===== config.mk =====
export PLATFORM = asap7
export DESIGN_NAME = reg_write_arbiter
export DESIGN_NICKNAME = d
export VERILOG_FILES = /design/src/rtl/reg_write_arbiter_pkg.sv /design/src/rtl/reg_write_arbiter_rr_pick.sv /design/src/rtl/reg_write_arbiter.sv
export SDC_FILE = /design/constraint.sdc
export NUM_CORES = 1
export LEC_CHECK = 0
export BUFFER_PORTS_ARGS = -buffer_cell BUFx4_ASAP7_75t_R
export CAP_MARGIN = 25
export CORE_MARGIN = 1
export CORE_UTILIZATION = 29
export CORNER = TC
export DETAILED_ROUTE_END_ITERATION = 10
export GPL_TIMING_DRIVEN = 1
export SETUP_SLACK_MARGIN = 5.0
export SYNTH_ARGS = -nofsm -noshare
export SYNTH_HDL_FRONTEND = slang
export SYNTH_SLANG_ARGS = --single-unit
export TNS_END_PERCENT = 100

===== constraint.sdc =====
# times in ps, capacitances in fF
create_clock -name clk -period 1130 [get_ports clk]
set_input_delay 282.5 -clock clk [delete_from_list [all_inputs] [get_ports clk]]
set_output_delay 282.5 -clock clk [all_outputs]
set_load 5 [all_outputs]

===== src/rtl/reg_write_arbiter_pkg.sv =====
// Shared types and default sizing for the register-file write arbiter.
package reg_write_arbiter_pkg;

    localparam int unsigned NumReqDefault  = 3;
    localparam int unsigned MaxWaitDefault = 4;
    localparam int unsigned RegIdW         = 5;
    localparam int unsigned OpW            = 32;

    typedef logic [RegIdW-1:0] reg_id_t;
    typedef logic [OpW-1:0]    op_t;

    typedef enum logic [0:0] {
        StNormal,
        StOverride
    } arb_state_t;

endpackage


===== src/rtl/reg_write_arbiter_rr_pick.sv =====
// Combinational round-robin picker: first set mask bit strictly after ptr, wrapping.
module rr_pick #(
    parameter  int unsigned N    = 3,
    localparam int unsigned IdxW = $clog2(N)
) (
    input  logic [N-1:0]    req_mask,
    input  logic [IdxW-1:0] ptr,
    output logic [N-1:0]    gnt,
    output logic [IdxW-1:0] idx
);

    logic            found;
    logic [IdxW-1:0] cand;

    always_comb begin
        gnt   = '0;
        idx   = '0;
        found = 1'b0;
        cand  = '0;
        for (int unsigned k = 1; k <= N; k++) begin
            cand = IdxW'((32'(ptr) + k) % N);
            if (!found && req_mask[cand]) begin
                found     = 1'b1;
                gnt[cand] = 1'b1;
                idx       = cand;
            end
        end
    end

endmodule


===== src/rtl/reg_write_arbiter.sv =====
// Register-file write-port arbiter: writeback priority, round-robin for the rest,
// with a starvation override once a requester has waited MAX_WAIT cycles.
module reg_write_arbiter
    import reg_write_arbiter_pkg::*;
#(
    parameter int unsigned NUM_REQ  = NumReqDefault,
    parameter int unsigned MAX_WAIT = MaxWaitDefault
) (
    input  logic               clk,
    input  logic               rst,
    input  logic [NUM_REQ-1:0] req_valid,
    input  reg_id_t            req_id [NUM_REQ],
    input  op_t                req_data [NUM_REQ],
    output logic [NUM_REQ-1:0] req_ready,
    output logic               enable_write,
    output reg_id_t            write_id,
    output op_t                write_data,
    output logic [1:0]         grant_idx,
    output logic               starve_active,
    output logic [15:0]        stall_count
);

    localparam int unsigned      IdxW    = $clog2(NUM_REQ);
    localparam int unsigned      WaitW   = $clog2(MAX_WAIT + 1);
    localparam logic [WaitW-1:0] WaitMax = WaitW'(MAX_WAIT);

    arb_state_t         state_q, state_d;
    logic [IdxW-1:0]    rr_ptr_q;
    logic [WaitW-1:0]   wait_q [NUM_REQ];
    logic [WaitW-1:0]   wait_d [NUM_REQ];
    logic [15:0]        stall_q;

    logic [NUM_REQ-1:0] rr_mask, rr_gnt, ready, sat, sat_hold;
    logic [IdxW-1:0]    rr_idx, ovr_idx, grant_sel;
    logic               ovr_found, xfer;

    always_comb begin
        rr_mask    = req_valid;
        rr_mask[0] = 1'b0;
    end

    rr_pick #(
        .N (NUM_REQ)
    ) u_rr_pick (
        .req_mask (rr_mask),
        .ptr      (rr_ptr_q),
        .gnt      (rr_gnt),
        .idx      (rr_idx)
    );

    // Requester 0 never has a wait counter, so it can never be saturated.
    always_comb begin
        sat       = '0;
        ovr_found = 1'b0;
        ovr_idx   = '0;
        for (int unsigned i = 1; i < NUM_REQ; i++) begin
            sat[i] = (wait_q[i] == WaitMax);
        end
        for (int unsigned i = NUM_REQ - 1; i >= 1; i--) begin
            if (sat[i]) begin
                ovr_found = 1'b1;
                ovr_idx   = IdxW'(i);
            end
        end
    end

    always_comb begin
        ready     = '0;
        grant_sel = '0;
        unique case (state_q)
            StNormal: begin
                if (req_valid[0]) begin
                    ready[0] = 1'b1;
                end else begin
                    ready     = rr_gnt;
                    grant_sel = rr_idx;
                end
            end
            StOverride: begin
                if (ovr_found && req_valid[ovr_idx]) begin
                    ready[ovr_idx] = 1'b1;
                    grant_sel      = ovr_idx;
                end
            end
            default: ;
        endcase
        if (rst) begin
            ready = '0;
        end
    end

    assign req_ready = ready;
    assign xfer      = |ready;

    // sat_hold: already saturated and still waiting after this cycle.
    always_comb begin
        sat_hold = '0;
        for (int unsigned i = 0; i < NUM_REQ; i++) begin
            wait_d[i] = '0;
            if (i != 0 && req_valid[i] && !ready[i]) begin
                wait_d[i] = (wait_q[i] == WaitMax) ? WaitMax : wait_q[i] + WaitW'(1);
            end
            sat_hold[i] = sat[i] && (wait_d[i] == WaitMax);
        end
    end

    always_comb begin
        state_d = state_q;
        unique case (state_q)
            StNormal: begin
                if (|sat_hold) state_d = StOverride;
            end
            StOverride: begin
                if (xfer && |sat_hold) state_d = StOverride;
                else                   state_d = StNormal;
            end
            default: state_d = StNormal;
        endcase
    end

    always_ff @(posedge clk or posedge rst) begin
        if (rst) begin
            state_q      <= StNormal;
            rr_ptr_q     <= IdxW'(NUM_REQ - 1);
            enable_write <= 1'b0;
            write_id     <= '0;
            write_data   <= '0;
            grant_idx    <= '0;
            stall_q      <= '0;
            for (int unsigned i = 0; i < NUM_REQ; i++) begin
                wait_q[i] <= '0;
            end
        end else begin
            state_q <= state_d;
            for (int unsigned i = 0; i < NUM_REQ; i++) begin
                wait_q[i] <= wait_d[i];
            end
            // Writes to x0 are accepted but never reach the register file.
            enable_write <= xfer && (req_id[grant_sel] != '0);
            if (xfer) begin
                write_id   <= req_id[grant_sel];
                write_data <= req_data[grant_sel];
                grant_idx  <= 2'(grant_sel);
            end
            if (xfer && grant_sel != '0) begin
                rr_ptr_q <= grant_sel;
            end
            if (req_valid[0] && !ready[0] && stall_q != 16'hFFFF) begin
                stall_q <= stall_q + 16'd1;
            end
        end
    end

    assign starve_active = (state_q == StOverride);
    assign stall_count   = stall_q;

endmodule

===== asap7_excerpts/config.mk =====
# Excerpt of asap7/config.mk
# The design's config.mk overrides what is set with ?=.
export DONT_USE_CELLS          = *x1p*_ASAP7* *xp*_ASAP7*
export DONT_USE_CELLS          += SDF* ICG*
export IO_PLACER_H             ?= M4
export IO_PLACER_V             ?= M5
export MIN_ROUTING_LAYER       ?= M2
export MIN_CLK_ROUTING_LAYER   ?= M4
export MAX_ROUTING_LAYER       ?= M7

===== asap7_excerpts/tech.lef =====
# Excerpt of asap7/lef/asap7_tech_1x_201209.lef
LAYER M1
  TYPE ROUTING ;
  DIRECTION VERTICAL ;
  PITCH 0.036 ;
  WIDTH 0.018 ;
END M1
LAYER M2
  TYPE ROUTING ;
  DIRECTION HORIZONTAL ;
  WIDTH 0.018 ;
  PITCH 0.045 0.036 ;
END M2
LAYER M3
  TYPE ROUTING ;
  DIRECTION VERTICAL ;
  PITCH 0.036 ;
  WIDTH 0.018 ;
END M3
LAYER M4
  TYPE ROUTING ;
  DIRECTION HORIZONTAL ;
  PITCH 0.048 ;
  WIDTH 0.024 ;
END M4
LAYER M5
  TYPE ROUTING ;
  DIRECTION VERTICAL ;
  PITCH 0.048 ;
  WIDTH 0.024 ;
END M5
LAYER M6
  TYPE ROUTING ;
  DIRECTION HORIZONTAL ;
  PITCH 0.064 ;
  WIDTH 0.032 ;
END M6
LAYER M7
  TYPE ROUTING ;
  DIRECTION VERTICAL ;
  PITCH 0.064 ;
  WIDTH 0.032 ;
  TYPE ROUTING ;
  DIRECTION VERTICAL ;
END M7
# Excerpt of asap7/lef/asap7sc7p5t_28_R_1x_220121a.lef
SITE asap7sc7p5t
  CLASS CORE ;
  SIZE 0.054 BY 0.270 ;
END asap7sc7p5t

===== asap7_excerpts/setRC.tcl =====
# Excerpt of asap7/setRC.tcl
# kohm/um and fF/um, for estimates until the routed wires are extracted.
set_layer_rc -layer M2 -resistance 4.62311E-02 -capacitance 1.84542E-01
set_layer_rc -layer M3 -resistance 3.63251E-02 -capacitance 1.53955E-01
set_layer_rc -layer M4 -resistance 2.03083E-02 -capacitance 1.89434E-01
set_layer_rc -layer M5 -resistance 1.93005E-02 -capacitance 1.71593E-01
set_layer_rc -layer M6 -resistance 1.18619E-02 -capacitance 1.76146E-01
set_layer_rc -layer M7 -resistance 1.25311E-02 -capacitance 1.47030E-01
set_wire_rc -signal -resistance 3.23151E-02 -capacitance 1.73323E-01
set_wire_rc -clock -resistance 5.13971E-02 -capacitance 1.44549E-01

===== asap7_excerpts/cells.lib =====
/* An excerpt, not the whole library; the values are those that the flow read. It holds, for a
   selection of cell families, the type with the most total area after synthesis of the first run.
   Some cells of the worst setup path after synthesis of the first run are included. Some of that
   path's arcs have their delay table, in full. The other tables are samples, cut to their first
   index points. All files have the units and conditions of the first. Other cells, attributes and
   tables are omitted. */
/* asap7/lib/NLDM/asap7sc7p5t_AO_RVT_TT_nldm_211120.lib.gz */
library (asap7sc7p5t_AO_RVT_TT_nldm_211120) {
  delay_model : table_lookup;
  capacitive_load_unit (1,ff);
  leakage_power_unit : "1pW";
  time_unit : "1ps";
  voltage_unit : "1V";
  input_threshold_pct_fall : 50;
  input_threshold_pct_rise : 50;
  nom_temperature : 25;
  nom_voltage : 0.7;
  output_threshold_pct_fall : 50;
  output_threshold_pct_rise : 50;
  slew_lower_threshold_pct_fall : 10;
  slew_lower_threshold_pct_rise : 10;
  slew_upper_threshold_pct_fall : 90;
  slew_upper_threshold_pct_rise : 90;
  operating_conditions (PVT_0P7V_25C) {
    process : 1;
    temperature : 25;
    voltage : 0.7;
  }
  cell (AO221x1_ASAP7_75t_R) {
    area : 0.1458;
    leakage_power () {
      value : 116.07;
    }
    pin (Y) {
      direction : output;
      function : "(A1 * A2) + (B1 * B2) + (C)";
      max_capacitance : 46.08;
    }
    pin (A1) {
      direction : input;
      capacitance : 0.47191;
      rise_capacitance : 0.464921;
      fall_capacitance : 0.47191;
    }
    pin (A2) {
      direction : input;
      capacitance : 0.437606;
      rise_capacitance : 0.435392;
      fall_capacitance : 0.437606;
    }
    pin (B1) {
      direction : input;
      capacitance : 0.517836;
      rise_capacitance : 0.517645;
      fall_capacitance : 0.517836;
    }
    pin (B2) {
      direction : input;
      capacitance : 0.484954;
      rise_capacitance : 0.484954;
      fall_capacitance : 0.479405;
    }
    pin (C) {
      direction : input;
      capacitance : 0.481658;
      rise_capacitance : 0.475252;
      fall_capacitance : 0.481658;
    }
  }
}
/* asap7/lib/NLDM/asap7sc7p5t_INVBUF_RVT_TT_nldm_220122.lib.gz */
library (asap7sc7p5t_INVBUF_RVT_TT_nldm_211120) {
  lu_table_template (delay_template_7x7_x1) {
    variable_1 : input_net_transition;
    variable_2 : total_output_net_capacitance;
  }
  cell (INVx1_ASAP7_75t_R) {
    area : 0.04374;
    leakage_power () {
      value : 51.1588;
    }
    pin (Y) {
      direction : output;
      function : "!A";
      max_capacitance : 46.08;
      timing () {
        related_pin : "A";
        timing_sense : negative_unate;
        timing_type : combinational;
        cell_fall (delay_template_7x7_x1) {
          index_1 ("5, 10, 20, 40, 80, 160, 320");
          index_2 ("0.72, 1.44, 2.88, 5.76, 11.52, 23.04, 46.08");
          values ( \
            "6.00518, 8.39622, 13.0781, 22.4237, 41.1426, 78.379, 153.031", \
            "7.71302, 10.1596, 14.8368, 24.1492, 42.761, 80.0613, 154.617", \
            "10.1061, 13.3743, 18.4017, 27.697, 46.399, 83.5346, 158.105", \
            "13.269, 17.8226, 24.5832, 35.049, 53.655, 90.7296, 165.181", \
            "17.3575, 23.7179, 33.1966, 47.1425, 68.0362, 105.158, 179.514", \
            "22.5185, 31.2389, 44.3655, 63.7283, 92.1292, 134.491, 208.906", \
            "28.6074, 40.4989, 58.5851, 85.3283, 124.678, 182.428, 267.697" \
          );
        }
      }
    }
    pin (A) {
      direction : input;
      capacitance : 0.619928;
      rise_capacitance : 0.619928;
      fall_capacitance : 0.619647;
    }
  }
}
/* asap7/lib/NLDM/asap7sc7p5t_OA_RVT_TT_nldm_211120.lib.gz */
library (asap7sc7p5t_OA_RVT_TT_nldm_211120) {
  power_lut_template (power_template_7x7_x1) {
    variable_1 : input_transition_time;
    variable_2 : total_output_net_capacitance;
  }
  cell (OA211x2_ASAP7_75t_R) {
    area : 0.11664;
    leakage_power () {
      value : 158.446;
    }
    pin (Y) {
      direction : output;
      function : "(A1 * B * C) + (A2 * B * C)";
      max_capacitance : 92.16;
      internal_power () {
        related_pin : "C";
        when : "(!A1 * A2 * B)";
        rise_power (power_template_7x7_x1) {
          index_1 ("5, 10");
          index_2 ("1.44, 2.88, 5.76");
          values ( \
            "0.182451, 0.188444, 0.196101", \
            "0.18054, 0.186668, 0.194851" \
          );
        }
      }
    }
    pin (A1) {
      direction : input;
      capacitance : 0.488092;
      rise_capacitance : 0.483123;
      fall_capacitance : 0.488092;
    }
    pin (A2) {
      direction : input;
      capacitance : 0.516908;
      rise_capacitance : 0.516651;
      fall_capacitance : 0.516908;
    }
    pin (B) {
      direction : input;
      capacitance : 0.393812;
      rise_capacitance : 0.393812;
      fall_capacitance : 0.387549;
    }
    pin (C) {
      direction : input;
      capacitance : 0.404454;
      rise_capacitance : 0.404454;
      fall_capacitance : 0.395856;
    }
  }
}
/* asap7/lib/NLDM/asap7sc7p5t_SEQ_RVT_TT_nldm_220123.lib */
library (asap7sc7p5t_SEQ_RVT_TT_nldm_220123) {
  power_lut_template (passive_power_template_7x1) {
    variable_1 : input_transition_time;
  }
  cell (DFFASRHQNx1_ASAP7_75t_R) {
    area : 0.37908;
    leakage_power () {
      value : 288.555;
    }
    pin (QN) {
      direction : output;
      function : "IQN";
      max_capacitance : 46.08;
    }
    pin (CLK) {
      direction : input;
      capacitance : 0.462899;
      rise_capacitance : 0.462899;
      fall_capacitance : 0.461096;
      internal_power () {
        when : "(!D * !RESETN * !SETN * !QN)";
        rise_power (passive_power_template_7x1) {
          index_1 ("5, 10");
          values ( \
            "0.267014, 0.264108" \
          );
        }
      }
    }
    pin (D) {
      direction : input;
      capacitance : 0.561679;
      rise_capacitance : 0.561679;
      fall_capacitance : 0.558755;
    }
    pin (RESETN) {
      direction : input;
      capacitance : 0.73979;
      rise_capacitance : 0.73979;
      fall_capacitance : 0.737324;
    }
    pin (SETN) {
      direction : input;
      capacitance : 1.07945;
      rise_capacitance : 1.07724;
      fall_capacitance : 1.07945;
    }
    ff (IQN,IQNN) {
      clear : "!SETN";
      clocked_on : "CLK";
      next_state : "!D";
      preset : "!RESETN";
    }
  }
}
/* asap7/lib/NLDM/asap7sc7p5t_SIMPLE_RVT_TT_nldm_211120.lib.gz */
library (asap7sc7p5t_SIMPLE_RVT_TT_nldm_211120) {
  lu_table_template (delay_template_7x7_x1) {
    variable_1 : input_net_transition;
    variable_2 : total_output_net_capacitance;
  }
  cell (NAND2x1_ASAP7_75t_R) {
    area : 0.08748;
    pin (Y) {
      direction : output;
      function : "(!A) + (!B)";
      max_capacitance : 46.08;
      timing () {
        related_pin : "A";
        timing_sense : negative_unate;
        timing_type : combinational;
        cell_rise (delay_template_7x7_x1) {
          index_1 ("5, 10, 20, 40, 80, 160, 320");
          index_2 ("0.72, 1.44, 2.88, 5.76, 11.52, 23.04, 46.08");
          values ( \
            "10.3771, 13.3413, 19.1228, 30.5845, 53.379, 98.8811, 189.833", \
            "12.0925, 15.154, 20.9162, 32.3863, 55.2153, 100.62, 191.583", \
            "15.7507, 18.7545, 24.5881, 36.0576, 58.8838, 104.254, 195.214", \
            "21.3315, 25.3203, 32.1452, 43.7216, 66.2966, 111.945, 202.613", \
            "29.1912, 34.8475, 43.9521, 58.3469, 81.6269, 126.7, 217.199", \
            "40.4332, 48.1528, 60.5689, 80.4883, 110.823, 157.212, 247.532", \
            "57.4361, 67.6185, 84.5849, 111.54, 153.242, 214.379, 309.309" \
          );
        }
      }
    }
    pin (A) {
      direction : input;
      capacitance : 0.990183;
      rise_capacitance : 0.990183;
      fall_capacitance : 0.953971;
    }
    pin (B) {
      direction : input;
      capacitance : 0.990331;
      rise_capacitance : 0.988843;
      fall_capacitance : 0.990331;
    }
  }
}

Cells and area after synthesis of the first run, for the excerpt's cell types.
Instances and area: DFFASRHQNx1 (count 65, area of all instances 24.640 µm²); OA211x2 (count 76, area of all instances 8.865 µm²); AO221x1 (count 37, area of all instances 5.395 µm²); INVx1 (count 67, area of all instances 2.931 µm²); NAND2x1 (count 3, area of all instances 0.262 µm²); types not in the excerpt (25) (count 204, area of all instances 20.106 µm²); total (count 452, area of all instances 62.198 µm²).

Cell delays on the worst setup path before layout of the first run. Ideal clock, no wire load.

Path type: input to output. Arrival at the input port: 282.5 ps.

Arc by arc: INVx1 (arc A to Y, edges rise to fall, input transition 0.0 ps, load 49.79 fF, cell delay 163.5 ps); NAND2x1 (arc A to Y, edges fall to rise, input transition 332.5 ps, load 4.11 fF, cell delay 98.3 ps); INVx2 (arc A to Y, edges rise to fall, input transition 108.8 ps, load 8.31 fF, cell delay 43.6 ps).

Arrival time: 587.8 ps. Data required time: 847.5 ps. Setup slack: 259.7 ps.

==> results.toml, run 1 <==
[floorplan]
io_pins = 176
start_util_pct = 29.8
std_cell_rows = 53
core_area_um2 = 209
die_area_um2 = 277
die_h_um = 16.6
die_w_um = 16.6

[critical_path]
cp.required_ps = 848
critPathLaunchType = "input port"
critPathMaxFanout = 39
critical_path_class = "input port to output pin"
cp-end-kind = "output pin"
crit_arrival_ps = 582
ff2ff_path_depth = 8

[yosys]
synth_top_area_share_pct = 39.6
yosysWarnings = 1
yosys_register_bits = 65
yosysUniqueCellTypes = 30
synth_area_leaders = "DFFASRHQNx1, OA211x2, AO221x1"
synth_cells = 452
synth_area_um2 = 62.2
ys_seq_area_share_pct = 39.6
synth.avg_cell_area_um2 = 0.138
yosysTopAreaCell = "DFFASRHQNx1"

[clocking]
cts_hold_buf = 0
htree_levels = 3
cts_sinks = 65
cts_tree = "built"
cts_setup_buffers = 0
clk_pin_slew_worst_paths_ps = 20
clk_path_buf_depth = 2
root_buffer = "BUFx4"
cts_buffers = 9
clk_latency_ps = 63
ctsResizeCount = 0

[global_route]
grtUsageTotal_pct = 8.01
grt_pass1_vias = 5245
grt_pass1_wl_mm = 2.80
grt_max_degree = 67
grt_overflow_total = 0

[layout]
diodes = 0
final.fill_count = 1061
area_growth_pct = 37.1
drive_above_1_share_pct = 53.8
layout.nets = 781
fin_util_pct = 40.9

[job]
maxCapViolCount = 0

[detailed_routing]
wl_per_cell_um = 2.37
dr.first_iter.drc_count = 274
drt-pass1-iter-count = 4
wirelength_mm = 1.84
drc = 0
routed_via_density = 7.28
detail-route-antenna-nets = 0
vias = 5639

[sta]
clock_skew_ps = 4.22
relSlewSlack_pct = 17.0
period_needed_ps = 865
fmax_ghz = 1.16
setup_violations = 0
worstMarginPinSlew_ps = 266
slew_violations = 0
setup_slack_ps = 265
hold_violations = 0
finalSetupTns_ps = 0
rsz0062_at_grt = "no"
post-route-period-util_pct = 76.5

[placed_design]
pre_cts_ws_ps = 263
io_buffers = 175
place.gp.congestion = 0.572
dp_hpwl_mm = 1.34

[min_path]
hold_path_class = "flop to flop"
hold_depth = 1

[power_and_ir_drop]
power_density_nw_per_um2 = 3440
total_power_mw = 0.294
p_leak_nw = 63.1
max-vdd-ir-drop_mv = 0.695

[status]
status = "completed"
cell usage in the layout, fill, tap and decap left out, drive strengths merged, types with 3 or more instances in the layout:
master       n
BUF        199
OA211       76
INV         71
DFFASRHQN   65
TIEHI       65
AO21        41
OA21        40
AO221       37
OR3         15
OAI21       11
XNOR2        9
OR5          5
AND3         5
OR2          4
AND2         4
AND4         4
NAND2        3
AOI21        3
per-stage QoR:
| stage | instance area [um^2] | hold slack (ps) | cells |
|---|---|---|---|
| after CTS | 85.2 | 56.9 | 775 |
| after floorplan | 65.0 | 55.0 | 516 |
| after global routing | 85.2 | 58.3 | 775 |
| final | 85.2 | 56.3 | 775 |
| after detailed placement | 83.2 | 57.4 | 760 |
| after global placement | 82.9 | 57.4 | 758 |
worst max-delay path: stages:
cell     delay (ps)
BUFx4            25
INVx2            13
OR3x1           121
OAI21x1          35
NAND2x1          42
INVx2            23
BUFx4            37
cell families (layout without fill, tap and decap cells):
group | Yosys count | after routing | synth area share (%)
AND/OR/NAND/NOR | 46 | 46 | 7.08
AO/OA/AOI/OAI | 212 | 212 | 39.4
XOR/XNOR | 11 | 11 | 2.84
other | 1 | 65 | 0.0703
buffers and inverters | 117 | 270 | 11.0
flip-flops | 65 | 65 | 39.6
cells in the mapped netlist, drive strengths merged:
master / count
TIEHI: 1
OR5: 5
NAND2: 3
OR4: 2
OA211: 76
AOI211: 1
AND2: 4
OR2: 4
INV: 71
BUF: 46
AO31: 1
AO21: 41
AO22: 1
AND3: 5
DFFASRHQN: 65
XNOR2: 9
OAI21: 11
NOR3: 2
XOR2: 2
AND4: 4
OA21: 40
AO221: 37
AO32: 1
AOI21: 3
OR3: 15
NOR2: 2
path summary, 6_finish.rpt:
| kind | start | endpoint | slack [ps] |
|---|---|---|---|
| worst max register to register | starve_active | enable_write | 579 |
| worst min register to register | grant_idx[0] | grant_idx[0] | 56 |
| max in group asynchronous | rst | rr_ptr_q[1] | 732 |
| min in group asynchronous | rst | wait_q[1] | 309 |
| worst max-delay path | req_valid[1] | req_ready[1] | 265 |
| worst min-delay path | grant_idx[0] | grant_idx[0] | 56 |
final cells by class:
class                   instances  area [um^2]  share of cell area [%]
clock buffers                  15         2.06                    2.41
inverters                      71         3.18                    3.73
multi-input cells             269         30.7                    36.0
flip-flops and latches         65         24.6                    28.9
well taps                     106         3.09                    3.63
tie cells                      65         2.84                    3.34
repair buffers                184         18.8                    22.0
where the power goes:
part           leakage (nW)  total, mW  switching [mW]  internal, mW
Sequential             11.2     0.0899         0.00985        0.0800
Clock                  2.71     0.0576          0.0235        0.0341
Combinational          49.2      0.146          0.0723        0.0737
state kept, by name, summed over array words and instances, names as in the netlist:
| register | count |
|---|---|
| grant_idx | 2 |
| starve_active | 1 |
| write_id | 5 |
| enable_write | 1 |
| wait_q | 6 |
| stall_count | 16 |
| write_data | 32 |
| rr_ptr_q | 2 |
layer usage:
layer	up-vias	global-route usage (%)	wire length [um]
M4	123	2.45	195
M7	-	0	0
M2	3049	18.3	675
M5	0	3.90	120
M6	0	0	0
M3	450	14.9	848
M1	2017	-	-
No activity file was read; power rests on OpenSTA's default activity.
==> run 2, diff against run 1 <==
==> constraint.sdc (replaced) <==
# times in ps, capacitances in fF
create_clock -name clk -period 720 [get_ports clk]
set_input_delay 180 -clock clk [delete_from_list [all_inputs] [get_ports clk]]
set_output_delay 180 -clock clk [all_outputs]
set_load 5 [all_outputs]
==> run 2 against run 1 <==
Net effect: first-iteration DRC count decreased by 32%; global-route usage about the same; register-to-register slack got worse by 300 ps; worst hold slack improved by 0.48 ps; routed wire length decreased by 0.49%; utilization decreased by 0.24 points; clock power increased by 29%; non-clock buffer count increased by 1; via count decreased by 0.39%; sequential power increased by 57%; largest power group unchanged.
==> results.toml, run 2 (synthesis gave the netlist of run 1 again) <==
[critical_path]
cp.required_ps = 540
critical_path_class = "input port to output pin"
crit_arrival_ps = 384
timing.rr.end = "enable_write"
startpoint = "req_valid[2]"
critPathLaunchType = "input port"
endpoint = "req_ready[1]"
ff2ff_path_depth = 8
r2r_setup_slack_ps = 280
r2r_start = "wait_q[3]"
critPathMaxFanout = 45
cp-end-kind = "output pin"

[detailed_routing]
m2_length_um = 674
drt-pass1-iter-count = 5
detail-route-antenna-nets = 0
dr.first_iter.drc_count = 187
wirelength_mm = 1.83
drc = 0
m3_length_um = 819
wl_per_cell_um = 2.36
routed_via_density = 7.24
vias = 5617
wl_m4_um = 199

[placed_design]
io_buffers = 175
place.gp.congestion = 0.548
placedCellCount = 761
dp_hpwl_mm = 1.31

[power_and_ir_drop]
p_leak_nw = 62.3
power_density_nw_per_um2 = 5230
max-vdd-ir-drop_mv = 1.33

[clocking]
htree_levels = 3
cts_hold_buf = 0
cts_setup_buffers = 0
clk_latency_ps = 63
clk_pin_slew_worst_paths_ps = 20
cts_tree = "built"
cts_buffers = 9
clk_path_buf_depth = 2
ctsResizeCount = 0
root_buffer = "BUFx4"
cts_sinks = 65

[global_route]
grt_pass1_wl_mm = 2.82
grt_max_degree = 67
grt_use_m3_pct = 14.4
grt_use_m2_pct = 17.9
grt_overflow_total = 0
grt_pass1_vias = 5095
gr-usage-m4_pct = 3.11
grt-busiest-layer = "M2"
grtUsageTotal_pct = 7.98

[layout]
regMostFlops = "write_data"
final_cell_mix = "BUFx4, OA211x2, INVx1, DFFASRHQNx1, TIEHIx1"
layout.nets = 782
drive_above_1_share_pct = 53.9
layout.area.seq_um2 = 24.6
multi_input_area_um2 = 30.7
instances_no_fill = 776
fin_util_pct = 40.6
diodes = 0
final.fill_count = 1047
final_common_cell = "BUFx4"
area_growth_pct = 36.3
largest_reg_flops = 32

[sta]
setup_violations = 0
worstMarginPinSlew_ps = 238
finalSetupTns_ps = 0
hold_violations = 0
relSlewSlack_pct = 25.6
slew_violations = 0
rsz0062_at_grt = "no"
period_needed_ps = 564
post-route-period-util_pct = 78.3
clock_skew_ps = 4.42
fmax_ghz = 1.77

[min_path]
hold_path_class = "flop to flop"
hold_depth = 1

[floorplan]
io_pins = 176
die_h_um = 16.6
start_util_pct = 29.8
die_w_um = 16.6
core_area_um2 = 209
std_cell_rows = 53
die_area_um2 = 277

[status]
status = "completed"

[job]
maxCapViolCount = 0
[run 2: cell type report]
| cell class | instances | area share (%) |
|---|---|---|
| Clock buffer | 13 | 1.70 |
| Sequential cell | 65 | 29.1 |
| Multi-Input combinational cell | 269 | 36.2 |
| Inverter | 71 | 3.75 |
| Tap cell | 106 | 3.65 |
| Clock inverter | 2 | 0.172 |
| Timing Repair Buffer | 185 | 22.1 |
| Tie cell | 65 | 3.35 |
[run 2: worst max-delay path, stage by stage]
cell,delay [ps]
BUFx4,48
AND3x1,41
OAI21x1,15
NAND2x1,30
INVx2,22
BUFx4,37
[run 2: layer usage]
layer / vias up / part of all wire [%]
M5: 0 / 7.5
M4: 132 / 11
M1: 2019 / -
M7: - / 0
M2: 3017 / 37
M3: 449 / 45
M6: 0 / 0
[run 2: through the flow]
| stage | area (um^2) | setup slack [ps] | hold slack, ps | power [mW] |
|---|---|---|---|---|
| 2_1_floorplan | 65.0 | 54.7 | 55.0 | 0.301 |
| 4_1_cts | 84.8 | 158 | 57.8 | 0.447 |
| 3_3_place_gp | 83.2 | 163 | 58.0 | 0.371 |
| 3_5_place_dp | 83.2 | 159 | 58.2 | 0.373 |
| 6_report | 84.8 | 156 | 56.8 | 0.444 |
| 5_1_grt | 84.8 | 145 | 58.3 | 0.460 |
[run 2: how the worst min path moves through the flow]
stage,start,to,slack (ps)
global placement,grant_idx[0],grant_idx[0],58
finish,grant_idx[0],grant_idx[0],57
global route,grant_idx[0],grant_idx[0],58
CTS,grant_idx[0],grant_idx[0],58
detailed placement,grant_idx[0],grant_idx[0],58
floorplan,grant_idx[1],grant_idx[1],55
[run 2: where the power goes]
group	switching, mW	leakage (nW)	internal (mW)	total [mW]
combinational	0.113	49.2	0.115	0.228
clock	0.0376	1.91	0.0366	0.0742
sequential	0.0157	11.2	0.126	0.141
total	0.166	62.3	0.277	0.444
==> run 3, diff against run 2 <==
==> constraint.sdc (replaced) <==
# times in ps, capacitances in fF
create_clock -name clk -period 540 [get_ports clk]
set_input_delay 135 -clock clk [delete_from_list [all_inputs] [get_ports clk]]
set_output_delay 135 -clock clk [all_outputs]
set_load 5 [all_outputs]
==> run 3 against run 2 <==
Net effect: register-to-register slack lost 150 ps; non-clock buffer count is 2 higher; sequential cell count unchanged; die area stayed put; critical endpoint is now req_ready[2]; largest cell class unchanged.
==> results.toml, run 3 (synthesis gave the netlist of run 1 again) <==
[status]
status = "completed"

[floorplan]
die_w_um = 16.6
die_area_um2 = 277
core_area_um2 = 209
std_cell_rows = 53
io_pins = 176
die_h_um = 16.6
start_util_pct = 29.8

[layout]
largest_reg_flops = 32
final_cell_area_um2 = 85.1
regMostFlops = "write_data"
instances_no_fill = 778
final_cell_mix = "BUFx4, OA211x2, INVx1, DFFASRHQNx1, TIEHIx1"
final_common_cell = "BUFx4"
layout.nets = 784
area_growth_pct = 36.9
diodes = 0
final.fill_count = 1021
drive_above_1_share_pct = 54.0

[sta]
post-route-period-util_pct = 86.5
clock_skew_ps = 4.26
period_needed_ps = 467
rsz0062_at_grt = "no"
whs_ps = 58.3
hold_violations = 0
fmax_ghz = 2.14
setup_violations = 0
worstMarginPinSlew_ps = 217
finalSetupTns_ps = 0
relSlewSlack_pct = 32.1
slew_violations = 0

[critical_path]
ff2ff_path_depth = 8
r2r_setup_slack_ps = 130
cp_slowest_cell = "DFFASRHQNx1"
critical_path_class = "flop to output pin"
cp-end-kind = "output pin"
max_stage_delay_ps = 77
critPathMaxFanout = 7
critPathLaunchType = "flop"
r2r_start = "wait_q[3]"
crit_arrival_ps = 332
startpoint = "wait_q[3]"
timing.rr.end = "write_data[2]"
worstPathCellList = "INVx1 -> OR3x1 -> AO32x1 -> NAND2x1 -> OR2x2 -> INVx2 -> BUFx4"
cp.required_ps = 405
endpoint = "req_ready[2]"

[detailed_routing]
wirelength_mm = 1.88
drt-pass1-iter-count = 4
vias = 5620
dr.first_iter.drc_count = 168
drc = 0
wl_per_cell_um = 2.41
detail-route-antenna-nets = 0
routed_via_density = 7.22

[power_and_ir_drop]
comb_power_share_pct = 50.9
clkPwrFrac_pct = 17.7
total_power_mw = 0.601
sw_frac_of_total_pct = 36.9
net-switching-power_mw = 0.222
p_seq_share_pct = 31.4
power_density_nw_per_um2 = 7050
p_leak_nw = 62.9
p_int_mw = 0.379
max-vdd-ir-drop_mv = 1.70

[clocking]
cts_sinks = 65
cts_tree = "built"
cts_buffers = 9
htree_levels = 3
clk_latency_ps = 62
cts_hold_buf = 0
root_buffer = "BUFx4"
clk_pin_slew_worst_paths_ps = 20
ctsResizeCount = 0
clk_path_buf_depth = 2
cts_setup_buffers = 0

[placed_design]
dp_hpwl_mm = 1.35
placedCellCount = 763
io_buffers = 175
place.gp.congestion = 0.560
placed_cell_area_um2 = 83.4

[global_route]
grt_use_m2_pct = 19.4
grt_max_degree = 66
gr-usage-m4_pct = 2.38
grt-busiest-layer = "M2"
grtUsageTotal_pct = 8.14
grt_use_m3_pct = 14.7
grt_pass1_vias = 5208
grt_overflow_total = 0
grt_pass1_wl_mm = 2.86

[job]
maxCapViolCount = 0

[min_path]
hold_path_class = "flop to flop"
-- run 3: cell count changes in the layout (fill, tap and decap cells not counted), sizes merged --
| cell | previous run | this run |
|---|---|---|
| BUF | 198 | 201 |
| INV | 73 | 72 |
-- run 3: power by group through the flow --
| stage | Clock (mW) | Combinational [mW] | Sequential, mW |
|---|---|---|---|
| final | 0.106 | 0.305 | 0.189 |
| after global routing | 0.114 | 0.318 | 0.191 |
| after floorplan | 0 | 0.212 | 0.189 |
| after global placement | 0 | 0.304 | 0.191 |
| after CTS | 0.109 | 0.307 | 0.189 |
| after detailed placement | 0 | 0.306 | 0.192 |
-- run 3: how the worst min path moves through the flow --
stage                     cells past startpoint    startpoint  slack [ps]      endpoint
final                                         1  grant_idx[0]          58  grant_idx[0]
after global routing                          1  grant_idx[1]          58  grant_idx[1]
after CTS                                     1  grant_idx[1]          58  grant_idx[1]
after detailed placement                      1  grant_idx[1]          58  grant_idx[1]
after global placement                        1  grant_idx[1]          59  grant_idx[1]
after floorplan                               1  grant_idx[1]          55  grant_idx[1]
-- run 3: critical path: cells and delay by family, from the launching register on --
family	cells	cell delay (ps)
simple gates	3	92
compound gates	1	39
buf+inv	3	61
flops	1	77
-- run 3: per-stage QoR --
step | utilization (%) | worst slack, ps
after global routing | 40.8 | 57.3
final | 40.8 | 72.8
after global placement | 40.0 | 71.1
after detailed placement | 40.0 | 67.6
after floorplan | - | 78.4
after CTS | 40.8 | 70.9
-- run 3: layout make-up --
type | count | area (um^2) | share of cell area [%]
Inverter | 71 | 3.18 | 3.73
Timing Repair Buffer | 187 | 19.0 | 22.3
Sequential cell | 65 | 24.6 | 28.9
Clock inverter | 1 | 0.0729 | 0.0856
Clock buffer | 14 | 1.68 | 1.97
Multi-Input combinational cell | 269 | 30.7 | 36.0
Tie cell | 65 | 2.84 | 3.34
Tap cell | 106 | 3.09 | 3.63
-- run 3: metal layers --
layer  vias to the layer above  wire length, um  part of all wire, %
M4                         115              207                   11
M3                         447              822                   44
M5                           0              116                  6.2
M2                        3035              729                   39
M1                        2023                -                    -
M7                           -                0                    0
M6                           0                0                    0
